### config.mk
export PLATFORM = asap7
export DESIGN_NAME = muldiv_seq_flat
export DESIGN_NICKNAME = d
export VERILOG_FILES = /design/src/rtl/muldiv_seq_if.sv /design/src/rtl/muldiv_seq.sv /design/src/flat_wrapper.sv
export SDC_FILE = /design/constraint.sdc
export NUM_CORES = 1
export LEC_CHECK = 0
export ABC_AREA = 1
export BUFFER_PORTS_ARGS = -buffer_cell BUFx2_ASAP7_75t_R
export CAP_MARGIN = 20
export CORE_MARGIN = 1.5
export CORE_UTILIZATION = 50
export CORNER = BC
export DETAILED_ROUTE_END_ITERATION = 6
export GPL_TIMING_DRIVEN = 0
export PLACE_DENSITY = 0.7
export SYNTH_ARGS = -nofsm -noshare
export SYNTH_HDL_FRONTEND = slang
export SYNTH_SLANG_ARGS = --single-unit
### constraint.sdc
# times in ps, capacitances in fF
create_clock -name clk -period 380 [get_ports clk]
set_input_delay 38 -clock clk [delete_from_list [all_inputs] [get_ports clk]]
set_output_delay 38 -clock clk [all_outputs]
set_load 5 [all_outputs]
### src/rtl/muldiv_seq_if.sv
// Bundle between the Execute/Decode stages and the multiply/divide sequencer.
// The core drives the master side; the sequencer owns HI/LO on the slave side.
interface muldiv_seq_if #(
  parameter int WIDTH = 32
);
  logic             startE;
  logic [1:0]       opE;
  logic [WIDTH-1:0] srcaE;
  logic [WIDTH-1:0] srcbE;
  logic             hlreadD;
  logic             hlwriteE;
  logic             hlselE;
  logic [WIDTH-1:0] hlwdataE;
  logic             abort;
  logic             busy;
  logic             stall;
  logic             done;
  logic [WIDTH-1:0] hi;
  logic [WIDTH-1:0] lo;

  modport master (
    output startE, opE, srcaE, srcbE, hlreadD, hlwriteE, hlselE, hlwdataE, abort,
    input  busy, stall, done, hi, lo
  );

  modport slave (
    input  startE, opE, srcaE, srcbE, hlreadD, hlwriteE, hlselE, hlwdataE, abort,
    output busy, stall, done, hi, lo
  );
endinterface

### src/rtl/muldiv_seq.sv
// Iterative MULT/MULTU/DIV/DIVU engine owning HI/LO: one shift-add or restoring
// step per cycle, a final sign-fix cycle, and a stall request while busy.
module muldiv_seq #(
  parameter int WIDTH = 32
) (
  input logic         clk,
  input logic         reset,
  muldiv_seq_if.slave mdBus
);
  localparam int CNTW = (WIDTH > 1) ? $clog2(WIDTH) : 1;
  localparam logic [CNTW-1:0]    LAST_CNT = CNTW'(WIDTH - 1);
  localparam logic [CNTW-1:0]    CNT_ONE  = CNTW'(1);
  localparam logic [WIDTH-1:0]   ONE_W    = WIDTH'(1);
  localparam logic [2*WIDTH-1:0] ONE_2W   = (2*WIDTH)'(1);

  typedef enum logic [1:0] {
    IDLE = 2'd0,
    MUL  = 2'd1,
    DIV  = 2'd2,
    FIX  = 2'd3
  } state_t;

  state_t             state_r;
  state_t             nextState_s;
  logic [CNTW-1:0]    count_r;
  logic [2*WIDTH-1:0] acc_r;      // MUL: {partial, multiplier}; DIV: {remainder, dividend/quotient}
  logic [WIDTH-1:0]   opB_r;      // multiplicand or divisor magnitude
  logic [WIDTH-1:0]   rawA_r;
  logic               isDiv_r;
  logic               resNeg_r;
  logic               remNeg_r;
  logic               divZero_r;
  logic [WIDTH-1:0]   hi_r;
  logic [WIDTH-1:0]   lo_r;
  logic               busy_r;
  logic               done_r;

  logic               signedOp_s;
  logic               aNeg_s;
  logic               bNeg_s;
  logic [WIDTH-1:0]   absA_s;
  logic [WIDTH-1:0]   absB_s;
  logic [WIDTH:0]     mulSum_s;
  logic [2*WIDTH-1:0] mulNext_s;
  logic [WIDTH:0]     divShift_s;
  logic [WIDTH:0]     divTrial_s;
  logic [2*WIDTH-1:0] divNext_s;
  logic [2*WIDTH-1:0] prodFix_s;
  logic [WIDTH-1:0]   fixHi_s;
  logic [WIDTH-1:0]   fixLo_s;

  function automatic logic [WIDTH-1:0] negW(input logic [WIDTH-1:0] x);
    negW = ~x + ONE_W;
  endfunction

  function automatic logic [2*WIDTH-1:0] neg2W(input logic [2*WIDTH-1:0] x);
    neg2W = ~x + ONE_2W;
  endfunction

  assign signedOp_s = ~mdBus.opE[0];
  assign aNeg_s     = signedOp_s & mdBus.srcaE[WIDTH-1];
  assign bNeg_s     = signedOp_s & mdBus.srcbE[WIDTH-1];
  assign absA_s     = aNeg_s ? negW(mdBus.srcaE) : mdBus.srcaE;
  assign absB_s     = bNeg_s ? negW(mdBus.srcbE) : mdBus.srcbE;

  // One shift-add step: add the multiplicand into the upper half when the multiplier LSB is set.
  assign mulSum_s  = {1'b0, acc_r[2*WIDTH-1:WIDTH]} + {1'b0, opB_r};
  assign mulNext_s = acc_r[0] ? {mulSum_s, acc_r[WIDTH-1:1]}
                              : {1'b0, acc_r[2*WIDTH-1:1]};

  // One restoring step: shift in the next dividend bit and keep the difference only if non-negative.
  assign divShift_s = {acc_r[2*WIDTH-1:WIDTH], acc_r[WIDTH-1]};
  assign divTrial_s = divShift_s - {1'b0, opB_r};
  assign divNext_s  = divTrial_s[WIDTH] ? {divShift_s[WIDTH-1:0], acc_r[WIDTH-2:0], 1'b0}
                                        : {divTrial_s[WIDTH-1:0], acc_r[WIDTH-2:0], 1'b1};

  // Sign correction of the finished result, evaluated during FIX.
  always_comb begin
    prodFix_s = acc_r;
    fixHi_s   = '0;
    fixLo_s   = '0;
    if (!isDiv_r) begin
      if (resNeg_r) begin
        prodFix_s = neg2W(acc_r);
      end else begin
        prodFix_s = acc_r;
      end
      fixHi_s = prodFix_s[2*WIDTH-1:WIDTH];
      fixLo_s = prodFix_s[WIDTH-1:0];
    end else if (divZero_r) begin
      fixHi_s = rawA_r;
      fixLo_s = '1;
    end else begin
      fixLo_s = resNeg_r ? negW(acc_r[WIDTH-1:0]) : acc_r[WIDTH-1:0];
      fixHi_s = remNeg_r ? negW(acc_r[2*WIDTH-1:WIDTH]) : acc_r[2*WIDTH-1:WIDTH];
    end
  end

  // Next-state logic for the sequencer.
  always_comb begin
    nextState_s = state_r;
    case (state_r)
      IDLE: begin
        if (mdBus.startE) begin
          nextState_s = mdBus.opE[1] ? DIV : MUL;
        end else begin
          nextState_s = IDLE;
        end
      end
      MUL, DIV: begin
        if (mdBus.abort) begin
          nextState_s = IDLE;
        end else if (count_r == LAST_CNT) begin
          nextState_s = FIX;
        end else begin
          nextState_s = state_r;
        end
      end
      FIX:     nextState_s = IDLE;
      default: nextState_s = IDLE;
    endcase
  end

  // State register with busy/done status flags.
  always_ff @(posedge clk) begin
    if (reset) begin
      state_r <= IDLE;
      busy_r  <= 1'b0;
      done_r  <= 1'b0;
    end else begin
      state_r <= nextState_s;
      busy_r  <= (nextState_s != IDLE);
      done_r  <= (state_r == FIX) && !mdBus.abort;
    end
  end

  // Operand capture, iteration datapath and HI/LO updates.
  always_ff @(posedge clk) begin
    if (reset) begin
      count_r   <= '0;
      acc_r     <= '0;
      opB_r     <= '0;
      rawA_r    <= '0;
      isDiv_r   <= 1'b0;
      resNeg_r  <= 1'b0;
      remNeg_r  <= 1'b0;
      divZero_r <= 1'b0;
      hi_r      <= '0;
      lo_r      <= '0;
    end else begin
      case (state_r)
        IDLE: begin
          if (mdBus.startE) begin
            count_r   <= '0;
            acc_r     <= {{WIDTH{1'b0}}, (mdBus.opE[1] ? absA_s : absB_s)};
            opB_r     <= mdBus.opE[1] ? absB_s : absA_s;
            rawA_r    <= mdBus.srcaE;
            isDiv_r   <= mdBus.opE[1];
            resNeg_r  <= aNeg_s ^ bNeg_s;
            remNeg_r  <= aNeg_s;
            divZero_r <= (mdBus.srcbE == {WIDTH{1'b0}});
          end else if (mdBus.hlwriteE) begin
            if (mdBus.hlselE) begin
              hi_r <= mdBus.hlwdataE;
            end else begin
              lo_r <= mdBus.hlwdataE;
            end
          end
        end
        MUL: begin
          acc_r   <= mulNext_s;
          count_r <= count_r + CNT_ONE;
        end
        DIV: begin
          acc_r   <= divNext_s;
          count_r <= count_r + CNT_ONE;
        end
        FIX: begin
          if (!mdBus.abort) begin
            hi_r <= fixHi_s;
            lo_r <= fixLo_s;
          end
        end
        default: begin
          count_r <= '0;
        end
      endcase
    end
  end

  assign mdBus.busy  = busy_r;
  assign mdBus.done  = done_r;
  assign mdBus.hi    = hi_r;
  assign mdBus.lo    = lo_r;
  assign mdBus.stall = busy_r & (mdBus.startE | mdBus.hlreadD | mdBus.hlwriteE);

endmodule
### src/flat_wrapper.sv
// flat-port wrapper written by rule: the top's interface ports become plain ports
module muldiv_seq_flat 
#(
  parameter int WIDTH = 32
)
  (clk, reset, mdBus_startE, mdBus_opE, mdBus_srcaE, mdBus_srcbE, mdBus_hlreadD, mdBus_hlwriteE, mdBus_hlselE, mdBus_hlwdataE, mdBus_abort, mdBus_busy, mdBus_stall, mdBus_done, mdBus_hi, mdBus_lo);
  muldiv_seq_if #(.WIDTH(WIDTH)) mdBus_i ();
  input logic clk;
  input logic reset;
  input wire logic [$bits(mdBus_i.startE)-1:0] mdBus_startE;
  input wire logic [$bits(mdBus_i.opE)-1:0] mdBus_opE;
  input wire logic [$bits(mdBus_i.srcaE)-1:0] mdBus_srcaE;
  input wire logic [$bits(mdBus_i.srcbE)-1:0] mdBus_srcbE;
  input wire logic [$bits(mdBus_i.hlreadD)-1:0] mdBus_hlreadD;
  input wire logic [$bits(mdBus_i.hlwriteE)-1:0] mdBus_hlwriteE;
  input wire logic [$bits(mdBus_i.hlselE)-1:0] mdBus_hlselE;
  input wire logic [$bits(mdBus_i.hlwdataE)-1:0] mdBus_hlwdataE;
  input wire logic [$bits(mdBus_i.abort)-1:0] mdBus_abort;
  output wire logic [$bits(mdBus_i.busy)-1:0] mdBus_busy;
  output wire logic [$bits(mdBus_i.stall)-1:0] mdBus_stall;
  output wire logic [$bits(mdBus_i.done)-1:0] mdBus_done;
  output wire logic [$bits(mdBus_i.hi)-1:0] mdBus_hi;
  output wire logic [$bits(mdBus_i.lo)-1:0] mdBus_lo;
  assign mdBus_i.startE = mdBus_startE;
  assign mdBus_i.opE = mdBus_opE;
  assign mdBus_i.srcaE = mdBus_srcaE;
  assign mdBus_i.srcbE = mdBus_srcbE;
  assign mdBus_i.hlreadD = mdBus_hlreadD;
  assign mdBus_i.hlwriteE = mdBus_hlwriteE;
  assign mdBus_i.hlselE = mdBus_hlselE;
  assign mdBus_i.hlwdataE = mdBus_hlwdataE;
  assign mdBus_i.abort = mdBus_abort;
  assign mdBus_busy = mdBus_i.busy;
  assign mdBus_stall = mdBus_i.stall;
  assign mdBus_done = mdBus_i.done;
  assign mdBus_hi = mdBus_i.hi;
  assign mdBus_lo = mdBus_i.lo;
  muldiv_seq #(.WIDTH(WIDTH)) u_core (.clk(clk), .reset(reset), .mdBus(mdBus_i));
endmodule
### asap7_excerpts/config.mk
# Some lines of asap7/config.mk
# A value set with ?= is a default, which the design's own settings replace.
export DONT_USE_CELLS          = *x1p*_ASAP7* *xp*_ASAP7*
export DONT_USE_CELLS          += SDF* ICG*
export MIN_ROUTING_LAYER       ?= M2
export MIN_CLK_ROUTING_LAYER   ?= M4
export MAX_ROUTING_LAYER       ?= M7
### asap7_excerpts/tech.lef
# Some lines of asap7/lef/asap7_tech_1x_201209.lef
LAYER M2
  TYPE ROUTING ;
  DIRECTION HORIZONTAL ;
  WIDTH 0.018 ;
  PITCH 0.045 0.036 ;
END M2
LAYER M3
  TYPE ROUTING ;
  DIRECTION VERTICAL ;
  PITCH 0.036 ;
  WIDTH 0.018 ;
END M3
LAYER M4
  TYPE ROUTING ;
  DIRECTION HORIZONTAL ;
  PITCH 0.048 ;
  WIDTH 0.024 ;
END M4
LAYER M5
  TYPE ROUTING ;
  DIRECTION VERTICAL ;
  PITCH 0.048 ;
  WIDTH 0.024 ;
END M5
LAYER M6
  TYPE ROUTING ;
  DIRECTION HORIZONTAL ;
  PITCH 0.064 ;
  WIDTH 0.032 ;
END M6
LAYER M7
  TYPE ROUTING ;
  DIRECTION VERTICAL ;
  PITCH 0.064 ;
  WIDTH 0.032 ;
  TYPE ROUTING ;
  DIRECTION VERTICAL ;
END M7
# Some lines of asap7/lef/asap7sc7p5t_28_R_1x_220121a.lef
SITE asap7sc7p5t
  CLASS CORE ;
  SIZE 0.054 BY 0.270 ;
END asap7sc7p5t
### asap7_excerpts/setRC.tcl
# Some lines of asap7/setRC.tcl
# Resistance in kohm and capacitance in fF, per um of wire. Final timing uses extracted values instead.
set_layer_rc -layer M2 -resistance 4.62311E-02 -capacitance 1.84542E-01
set_layer_rc -layer M3 -resistance 3.63251E-02 -capacitance 1.53955E-01
set_layer_rc -layer M4 -resistance 2.03083E-02 -capacitance 1.89434E-01
set_layer_rc -layer M5 -resistance 1.93005E-02 -capacitance 1.71593E-01
set_layer_rc -layer M6 -resistance 1.18619E-02 -capacitance 1.76146E-01
set_layer_rc -layer M7 -resistance 1.25311E-02 -capacitance 1.47030E-01
set_wire_rc -signal -resistance 3.23151E-02 -capacitance 1.73323E-01
set_wire_rc -clock -resistance 5.13971E-02 -capacitance 1.44549E-01
### asap7_excerpts/cells.lib
/* Parts of the Liberty data used for synthesis and timing (excerpt, values as in the source). It
   holds, for a selection of cell families, the type with the most instances after synthesis. Some
   cells of the worst setup path after synthesis are included. Delay tables are given for some arcs
   of that path, cut to the rows and columns near its slews and loads. Where several tables fit an
   arc's edges, the slowest sets its delay; tables that set no delay on this path are left out.
   Units and nominal conditions, the same in each file, are given once. Other cells, attributes and
   tables are omitted. */
/* asap7/lib/NLDM/asap7sc7p5t_AO_RVT_FF_nldm_211120.lib.gz */
library (asap7sc7p5t_AO_RVT_FF_nldm_211120) {
  delay_model : table_lookup;
  capacitive_load_unit (1,ff);
  leakage_power_unit : "1pW";
  time_unit : "1ps";
  voltage_unit : "1V";
  nom_temperature : 0;
  nom_voltage : 0.77;
  operating_conditions (PVT_0P77V_0C) {
    process : 1;
    temperature : 0;
    voltage : 0.77;
  }
  lu_table_template (delay_template_7x7_x1) {
    variable_1 : input_net_transition;
    variable_2 : total_output_net_capacitance;
  }
  cell (AO21x1_ASAP7_75t_R) {
    area : 0.08748;
    leakage_power () {
      value : 82.0151;
    }
    pin (Y) {
      direction : output;
      function : "(A1 * A2) + (B)";
    }
    pin (A1) {
      direction : input;
      capacitance : 0.620008;
    }
    pin (A2) {
      direction : input;
      capacitance : 0.634173;
    }
    pin (B) {
      direction : input;
      capacitance : 0.634463;
    }
  }
  cell (AOI21x1_ASAP7_75t_R) {
    area : 0.11664;
    pin (Y) {
      direction : output;
      function : "(!A1 * !B) + (!A2 * !B)";
      timing () {
        related_pin : "A2";
        timing_sense : negative_unate;
        timing_type : combinational;
        cell_rise (delay_template_7x7_x1) {
          index_1 ("5, 10, 20, 40");
          index_2 ("0.36, 0.72, 1.44, 2.88, 5.76");
          values ( \
            "6.61904, 7.57595, 9.43794, 13.1391, 20.4504", \
            "7.76555, 8.77546, 10.6628, 14.3608, 21.6687", \
            "9.39493, 10.5845, 12.7651, 16.7629, 24.143", \
            "11.7534, 13.1869, 15.8286, 20.4805, 28.7235" \
          );
        }
      }
    }
    pin (A1) {
      direction : input;
      capacitance : 1.23979;
    }
    pin (A2) {
      direction : input;
      capacitance : 1.08977;
    }
    pin (B) {
      direction : input;
      capacitance : 1.24162;
    }
  }
}
/* asap7/lib/NLDM/asap7sc7p5t_INVBUF_RVT_FF_nldm_220122.lib.gz */
library (asap7sc7p5t_INVBUF_RVT_FF_nldm_211120) {
  lu_table_template (delay_template_7x7_x1) {
    variable_1 : input_net_transition;
    variable_2 : total_output_net_capacitance;
  }
  cell (BUFx6f_ASAP7_75t_R) {
    area : 0.1458;
    pin (Y) {
      direction : output;
      function : "A";
      timing () {
        related_pin : "A";
        timing_sense : positive_unate;
        timing_type : combinational;
        cell_fall (delay_template_7x7_x1) {
          index_1 ("10, 20, 40");
          index_2 ("2.88, 5.76, 11.52");
          values ( \
            "13.3651, 14.9841, 17.745", \
            "16.4406, 18.0847, 20.795", \
            "20.8547, 22.59, 25.426" \
          );
        }
      }
    }
    pin (A) {
      direction : input;
      capacitance : 1.33316;
    }
  }
  cell (INVx1_ASAP7_75t_R) {
    area : 0.04374;
    leakage_power () {
      value : 32.6162;
    }
    pin (Y) {
      direction : output;
      function : "!A";
      timing () {
        related_pin : "A";
        timing_sense : negative_unate;
        timing_type : combinational;
        cell_fall (delay_template_7x7_x1) {
          index_1 ("40, 80");
          index_2 ("1.44, 2.88, 5.76");
          values ( \
            "13.0167, 18.6943, 27.2499", \
            "16.525, 24.021, 35.6269" \
          );
        }
      }
    }
    pin (A) {
      direction : input;
      capacitance : 0.683716;
    }
  }
}
/* asap7/lib/NLDM/asap7sc7p5t_OA_RVT_FF_nldm_211120.lib.gz */
library (asap7sc7p5t_OA_RVT_FF_nldm_211120) {
  lu_table_template (delay_template_7x7_x1) {
    variable_1 : input_net_transition;
    variable_2 : total_output_net_capacitance;
  }
  cell (OAI21x1_ASAP7_75t_R) {
    area : 0.11664;
    pin (Y) {
      direction : output;
      function : "(!A1 * !A2) + (!B)";
      timing () {
        related_pin : "A2";
        timing_sense : negative_unate;
        timing_type : combinational;
        cell_fall (delay_template_7x7_x1) {
          index_1 ("10, 20");
          index_2 ("0.72, 1.44, 2.88, 5.76, 11.52");
          values ( \
            "7.03989, 8.62288, 11.5487, 17.3292, 28.7951", \
            "8.36556, 10.1542, 13.3661, 19.3591, 30.8321" \
          );
        }
      }
    }
    pin (A1) {
      direction : input;
      capacitance : 1.23921;
    }
    pin (A2) {
      direction : input;
      capacitance : 1.07892;
    }
    pin (B) {
      direction : input;
      capacitance : 1.37889;
    }
  }
}
/* asap7/lib/NLDM/asap7sc7p5t_SIMPLE_RVT_FF_nldm_211120.lib.gz */
library (asap7sc7p5t_SIMPLE_RVT_FF_nldm_250407) {
  lu_table_template (delay_template_7x7) {
    variable_1 : input_net_transition;
    variable_2 : total_output_net_capacitance;
  }
  cell (FAx1_ASAP7_75t_R) {
    area : 0.20412;
    pin (CON) {
      direction : output;
      function : "(!A * !B) + (!A * !CI) + (!B * !CI)";
      timing () {
        related_pin : "CI";
        timing_sense : negative_unate;
        timing_type : combinational;
        when : "(!A * B)";
        cell_rise (delay_template_7x7) {
          index_1 ("20, 40");
          index_2 ("1.44, 2.88");
          values ( \
            "21.8717, 29.5052", \
            "27.7676, 35.8551" \
          );
        }
      }
    }
    pin (SN) {
      direction : output;
      function : "(A * B * !CI) + (A * !B * CI) + (!A * B * CI) + (!A * !B * !CI)";
    }
    pin (A) {
      direction : input;
      capacitance : 2.04328;
    }
    pin (B) {
      direction : input;
      capacitance : 2.24198;
    }
    pin (CI) {
      direction : input;
      capacitance : 1.65129;
    }
  }
  cell (NAND2x1_ASAP7_75t_R) {
    area : 0.08748;
    cell_leakage_power : 73.0228;
    leakage_power () {
      value : 73.0228;
    }
    pin (Y) {
      direction : output;
      function : "(!A) + (!B)";
    }
    pin (A) {
      direction : input;
      capacitance : 1.07898;
    }
    pin (B) {
      direction : input;
      capacitance : 1.08055;
    }
  }
  cell (NAND2x2_ASAP7_75t_R) {
    area : 0.1458;
    pin (Y) {
      direction : output;
      function : "(!A) + (!B)";
      timing () {
        related_pin : "B";
        timing_sense : negative_unate;
        timing_type : combinational;
        cell_fall (delay_template_7x7) {
          index_1 ("40, 80");
          index_2 ("5.76, 11.52, 23.04");
          values ( \
            "17.5801, 25.558, 38.0818", \
            "21.7986, 32.4248, 48.6971" \
          );
        }
      }
    }
    pin (A) {
      direction : input;
      capacitance : 2.09909;
    }
    pin (B) {
      direction : input;
      capacitance : 2.22176;
    }
  }
}
/* asap7/lib/NLDM/asap7sc7p5t_SEQ_RVT_FF_nldm_220123.lib */
library (asap7sc7p5t_SEQ_RVT_FF_nldm_220123) {
  lu_table_template (delay_template_7x7) {
    variable_1 : input_net_transition;
    variable_2 : total_output_net_capacitance;
  }
  cell (DFFHQNx1_ASAP7_75t_R) {
    area : 0.2916;
    pin (QN) {
      direction : output;
      function : "IQN";
      timing () {
        related_pin : "CLK";
        timing_sense : non_unate;
        timing_type : rising_edge;
        cell_fall (delay_template_7x7) {
          index_1 ("5, 10");
          index_2 ("1.44, 2.88, 5.76");
          values ( \
            "35.789, 41.5655, 50.4255", \
            "37.3171, 43.095, 51.954" \
          );
        }
      }
    }
    pin (CLK) {
      direction : input;
      capacitance : 0.52201;
    }
    pin (D) {
      direction : input;
      capacitance : 0.62135;
    }
    ff (IQN,IQNN) {
      clocked_on : "CLK";
      next_state : "!D";
    }
  }
}
The excerpt's cells in the synthesized netlist
- cells by type (cell type ; number ; total area (um^2)):
    INVx1 ; 437 ; 19.114
    AO21x1 ; 307 ; 26.856
    AOI21x1 ; 283 ; 33.009
    NAND2x1 ; 278 ; 24.319
    DFFHQNx1 ; 205 ; 59.778
    OAI21x1 ; 186 ; 21.695
    BUFx6f ; 9 ; 1.312
    NAND2x2 ; 5 ; 0.729
    FAx1 ; 2 ; 0.408
    types not in the excerpt (36) ; 1334 ; 147.360
    all cells ; 3046 ; 334.582

Worst setup path after synthesis, arc by arc
No wires, ideal clock.
- kind: flip-flop to flip-flop
- clock arrival at the launching flip-flop: 0.0 ps
- arc by arc (cell type ; timing arc ; transitions ; input slew (ps) ; load capacitance (fF) ; arc delay (ps)):
    DFFHQNx1 ; CLK->QN ; rise->fall ; 0.0 ; 4.68 ; 45.6
    INVx1 ; A->Y ; fall->rise ; 33.2 ; 4.50 ; 24.4
    NOR2x1 ; B->Y ; rise->fall ; 33.2 ; 2.89 ; 18.5
    FAx1 ; CI->CON ; fall->rise ; 24.3 ; 1.77 ; 24.9
    INVx1 ; A->Y ; rise->fall ; 40.7 ; 2.45 ; 17.1
    NOR2x1 ; A->Y ; fall->rise ; 21.1 ; 1.08 ; 11.0
    OAI21x1 ; A2->Y ; rise->fall ; 12.3 ; 2.65 ; 11.5
    OR2x2 ; B->Y ; fall->fall ; 19.1 ; 1.09 ; 19.9
    AOI21x1 ; A2->Y ; fall->rise ; 7.3 ; 2.18 ; 11.9
    OAI21x1 ; A2->Y ; rise->fall ; 19.0 ; 4.31 ; 16.1
    NAND3x2 ; A->Y ; fall->rise ; 24.5 ; 12.02 ; 28.7
    NAND2x2 ; B->Y ; rise->fall ; 49.0 ; 11.30 ; 26.8
    BUFx6f ; A->Y ; fall->fall ; 36.7 ; 10.90 ; 24.4
    AOI21x1 ; A2->Y ; fall->rise ; 13.6 ; 1.08 ; 10.4
    NAND2x1 ; B->Y ; rise->fall ; 18.0 ; 1.09 ; 8.4
    AOI21x1 ; A2->Y ; fall->rise ; 10.8 ; 0.62 ; 8.6
- arrival time: 308.3 ps
- required time: 364.6 ps
- path slack: 56.3 ps

==> reports/qor.txt <==
initial core utilization: 50.5%
crit end category: flop
NumNets Final: 3,402
RR Startpoint: u_core.acc_r[31]
Sink Count: 205
register area share after synthesis: 17.9%
clock tree buffer depth: 3
hpwl dp: 9500 um
Async SR Flop Fraction: 0%
# setup viols final: 0
worst hold path type: in2reg
CTS tree: built
flop-to-flop setup slack: 11 ps
vias in the first global route: 25,336
drt drc: 0
Pre-antenna DRT Iters: 4
Final ANT Viol Nets: 0
Max Slew Vio Count: 0
Port Buffers: 169
CTS H-tree lvls: 1
RSZ-0062 raised after global routing: no
Synth Warn #: 1
Clk Latency, worst-skew pair: 68 ps
hold slack: 2.48 ps
leakage: 235 nW
vias: 29,243
row count: 95
share of cells above drive strength 1: 31.9%
Final WS setup: 11.3 ps
CTS buffer count: 13
gr ovfl total: 0
Die Ht: 28.9 um
syn avg cell area: 0.110 um^2
total track usage: 15.5%
dominant synthesized flop cell: DFFHQNx1
max cap viols: 0
status: finished clean
reg2reg end: u_core.acc_r[62]
crit path launch type: flop
Reg clk slew, reported paths: 16 ps
first-pass GRT wire length: 15,800 um
routed vias/inst: 8.26
diode count: 0
Placer Congestion: 0.709
slew margin rel.: 73.4%
Iter 0 DRT Violations: 598
clk root buf: BUFx8
Crit. Startpoint: u_core.acc_r[31]
Final Non-Filler Cells: 3,540
R2R cell count: 15
Distinct cells, synth: 45
Hold Vio Cnt, Final: 0
die area: 833 um^2
Die X: 28.9 um
final WL: 11,200 um
Yosys reg bits: 205
WL per Instance: 3.15 um
cell count after synthesis: 3,046
Filler Cells Inserted: 3,613
crit path time final: 369 ps
Peak VDD IR: 4.50 mV
WP data arrival: 422 ps
Post-Syn Area: 335 um^2
Layout area overhead: 8.80%
Peak Freq: 2.71 GHz
DP Worst Slack: -4.14 ps
Crit Path Category: reg2reg
Slew @ Worst Pin: 85.0 ps
maximum fanout along the worst path: 10
core area: 662 um^2
syn_nets: 3,153
crit share post-route: 97.0%
Layout Skew: 8.82 ps
pin count of the biggest net entering global routing: 26
Pwr Density: 11,300 mW/mm^2
DP Cell Count: 3,453
I/O pin count: 172
Setup crit end: u_core.acc_r[62]
total design power: 0.00411 W
CP required: 433 ps
[layout make-up]
type	instances	area [um^2]	area share, %
clock inverters	5	0.991	0.272
clock buffers	17	4.43	1.22
repair buffers	234	17.1	4.69
flip-flops and latches	205	59.8	16.4
multi-input cells	2221	241	66.3
inverters	447	19.8	5.43
plain buffers	173	13.9	3.81
well taps	238	6.94	1.91
[stage by stage]
step / area [um^2] / TNS (ps) / util, %
global route: 364 / 0 / 55.0
detailed placement: 354 / -14.8 / 53.4
global placement: 354 / 0 / 53.4
finish: 364 / 0 / 55.0
CTS: 364 / 0 / 55.0
floorplan: 335 / 0 / -
[registers in the layout, indices dropped and copies added (netlist names)]
| name | cells |
|---|---|
| u_core.mdBus.lo | 32 |
| u_core.acc_r | 64 |
| u_core.divZero_r | 1 |
| u_core.mdBus.hi | 32 |
| u_core.state_r | 2 |
| u_core.isDiv_r | 1 |
| u_core.opB_r | 32 |
| u_core.mdBus.done | 1 |
| u_core.rawA_r | 32 |
| u_core.remNeg_r | 1 |
| u_core.count_r | 5 |
| u_core.resNeg_r | 1 |
| u_core.mdBus.busy | 1 |
[worst min-delay path by stage]
| stage | depth (start not counted) | end | startpoint |
|---|---|---|---|
| after floorplan | 1 | u_core.rawA_r[10] | mdBus_srcaE[10] |
| after global placement | 1 | u_core.mdBus.lo[26] | u_core.mdBus.lo[26] |
| after detailed placement | 1 | u_core.mdBus.lo[13] | u_core.mdBus.lo[13] |
| after CTS | 3 | u_core.rawA_r[21] | mdBus_srcaE[21] |
| after global routing | 4 | u_core.mdBus.hi[0] | mdBus_hlwdataE[0] |
| final | 3 | u_core.opB_r[0] | mdBus_srcbE[0] |
[repair_timing]
item | 4_1_cts | 5_1_grt
cloned | 0 | 0
setup endpoints to repair | 6 | 19
gates resized for setup | 1 | 1
hold buffers | 63 | 2
setup buffers | 0 | 0
pin swaps | 0 | 1
hold endpoints to repair | 49 | 2
[synth_stat cells (all sizes together), types with 12 or more instances]
master,count,area share [%]
INV,447,5.9
AO21,307,8.0
AOI21,283,9.9
NAND2,283,7.5
NOR2,250,6.6
OA21,228,7.0
DFFHQN,205,18
OAI21,186,6.5
BUF,173,4.1
AND2,143,3.8
XOR2,138,6.6
AND3,76,2.0
XNOR2,61,3.0
AO22,52,2.0
NAND3,36,1.8
AOI221,35,2.1
NOR3,19,0.91
MAJ,15,0.59
AND4,14,0.43
OR2,14,0.37
AO221,13,0.57
OA211,13,0.45
OR4,12,0.37
[per-layer routing]
layer / wire (um) / global-route usage, %
M5: 373 / 3.13
M7: 0 / 0
M4: 1710 / 6.52
M3: 5330 / 31.7
M6: 6 / 0
M2: 3730 / 34.0
[critical path, cell delays in order (launching register included)]
cell and delay [ps]:
DFFHQNx2 56, INVx2 22, NOR2x1 19, FAx1 28, INVx1 19, NOR2x1 12
OAI21x1 14, OR2x2 21, AOI21x1 15, OAI21x1 18, NAND3x2 31, NAND2x2 29
BUFx6f 25, AOI21x1 12, NAND2x1 11, AOI21x1 10
[placed cells by master, fill, tap and decap left out, types with 7 or more instances in the layout]
| cell | n |
|---|---|
| AND2x2 | 139 |
| AND3x1 | 76 |
| AND4x1 | 14 |
| AO21x1 | 307 |
| AO221x1 | 13 |
| AO22x1 | 52 |
| AO32x1 | 7 |
| AOI21x1 | 283 |
| AOI221x1 | 35 |
| AOI22x1 | 9 |
| BUFx16f | 10 |
| BUFx2 | 372 |
| BUFx3 | 21 |
| BUFx6f | 9 |
| DFFHQNx1 | 204 |
| INVx1 | 436 |
| INVx2 | 10 |
| MAJx2 | 15 |
| NAND2x1 | 278 |
| NAND3x1 | 35 |
| NOR2x1 | 247 |
| NOR3x1 | 19 |
| OA211x2 | 13 |
| OA21x2 | 228 |
| OAI21x1 | 186 |
| OR2x2 | 14 |
| OR3x1 | 9 |
| OR4x1 | 12 |
| XNOR2x1 | 8 |
| XNOR2x2 | 53 |
| XOR2x2 | 136 |
[power by group]
group	internal (W)	switching, W
Combinational	0.000984	0.00143
Clock	0.000338	0.000329
Sequential	0.000940	0.0000852
Total	0.00226	0.00185
[logic make-up (layout without fill, tap and decap cells)]
kind of cell    count (synthesis)  count (layout)  synth area share, %
xor+xnor                      199             199                 9.58
fa+ha+maj                      17              17                0.710
simple gates                  862             862                 24.2
compound gates               1143            1143                 37.6
flops                         205             205                 17.9
buf+inv                       620             876                 10.0
(Power assumes the default switching activity.)
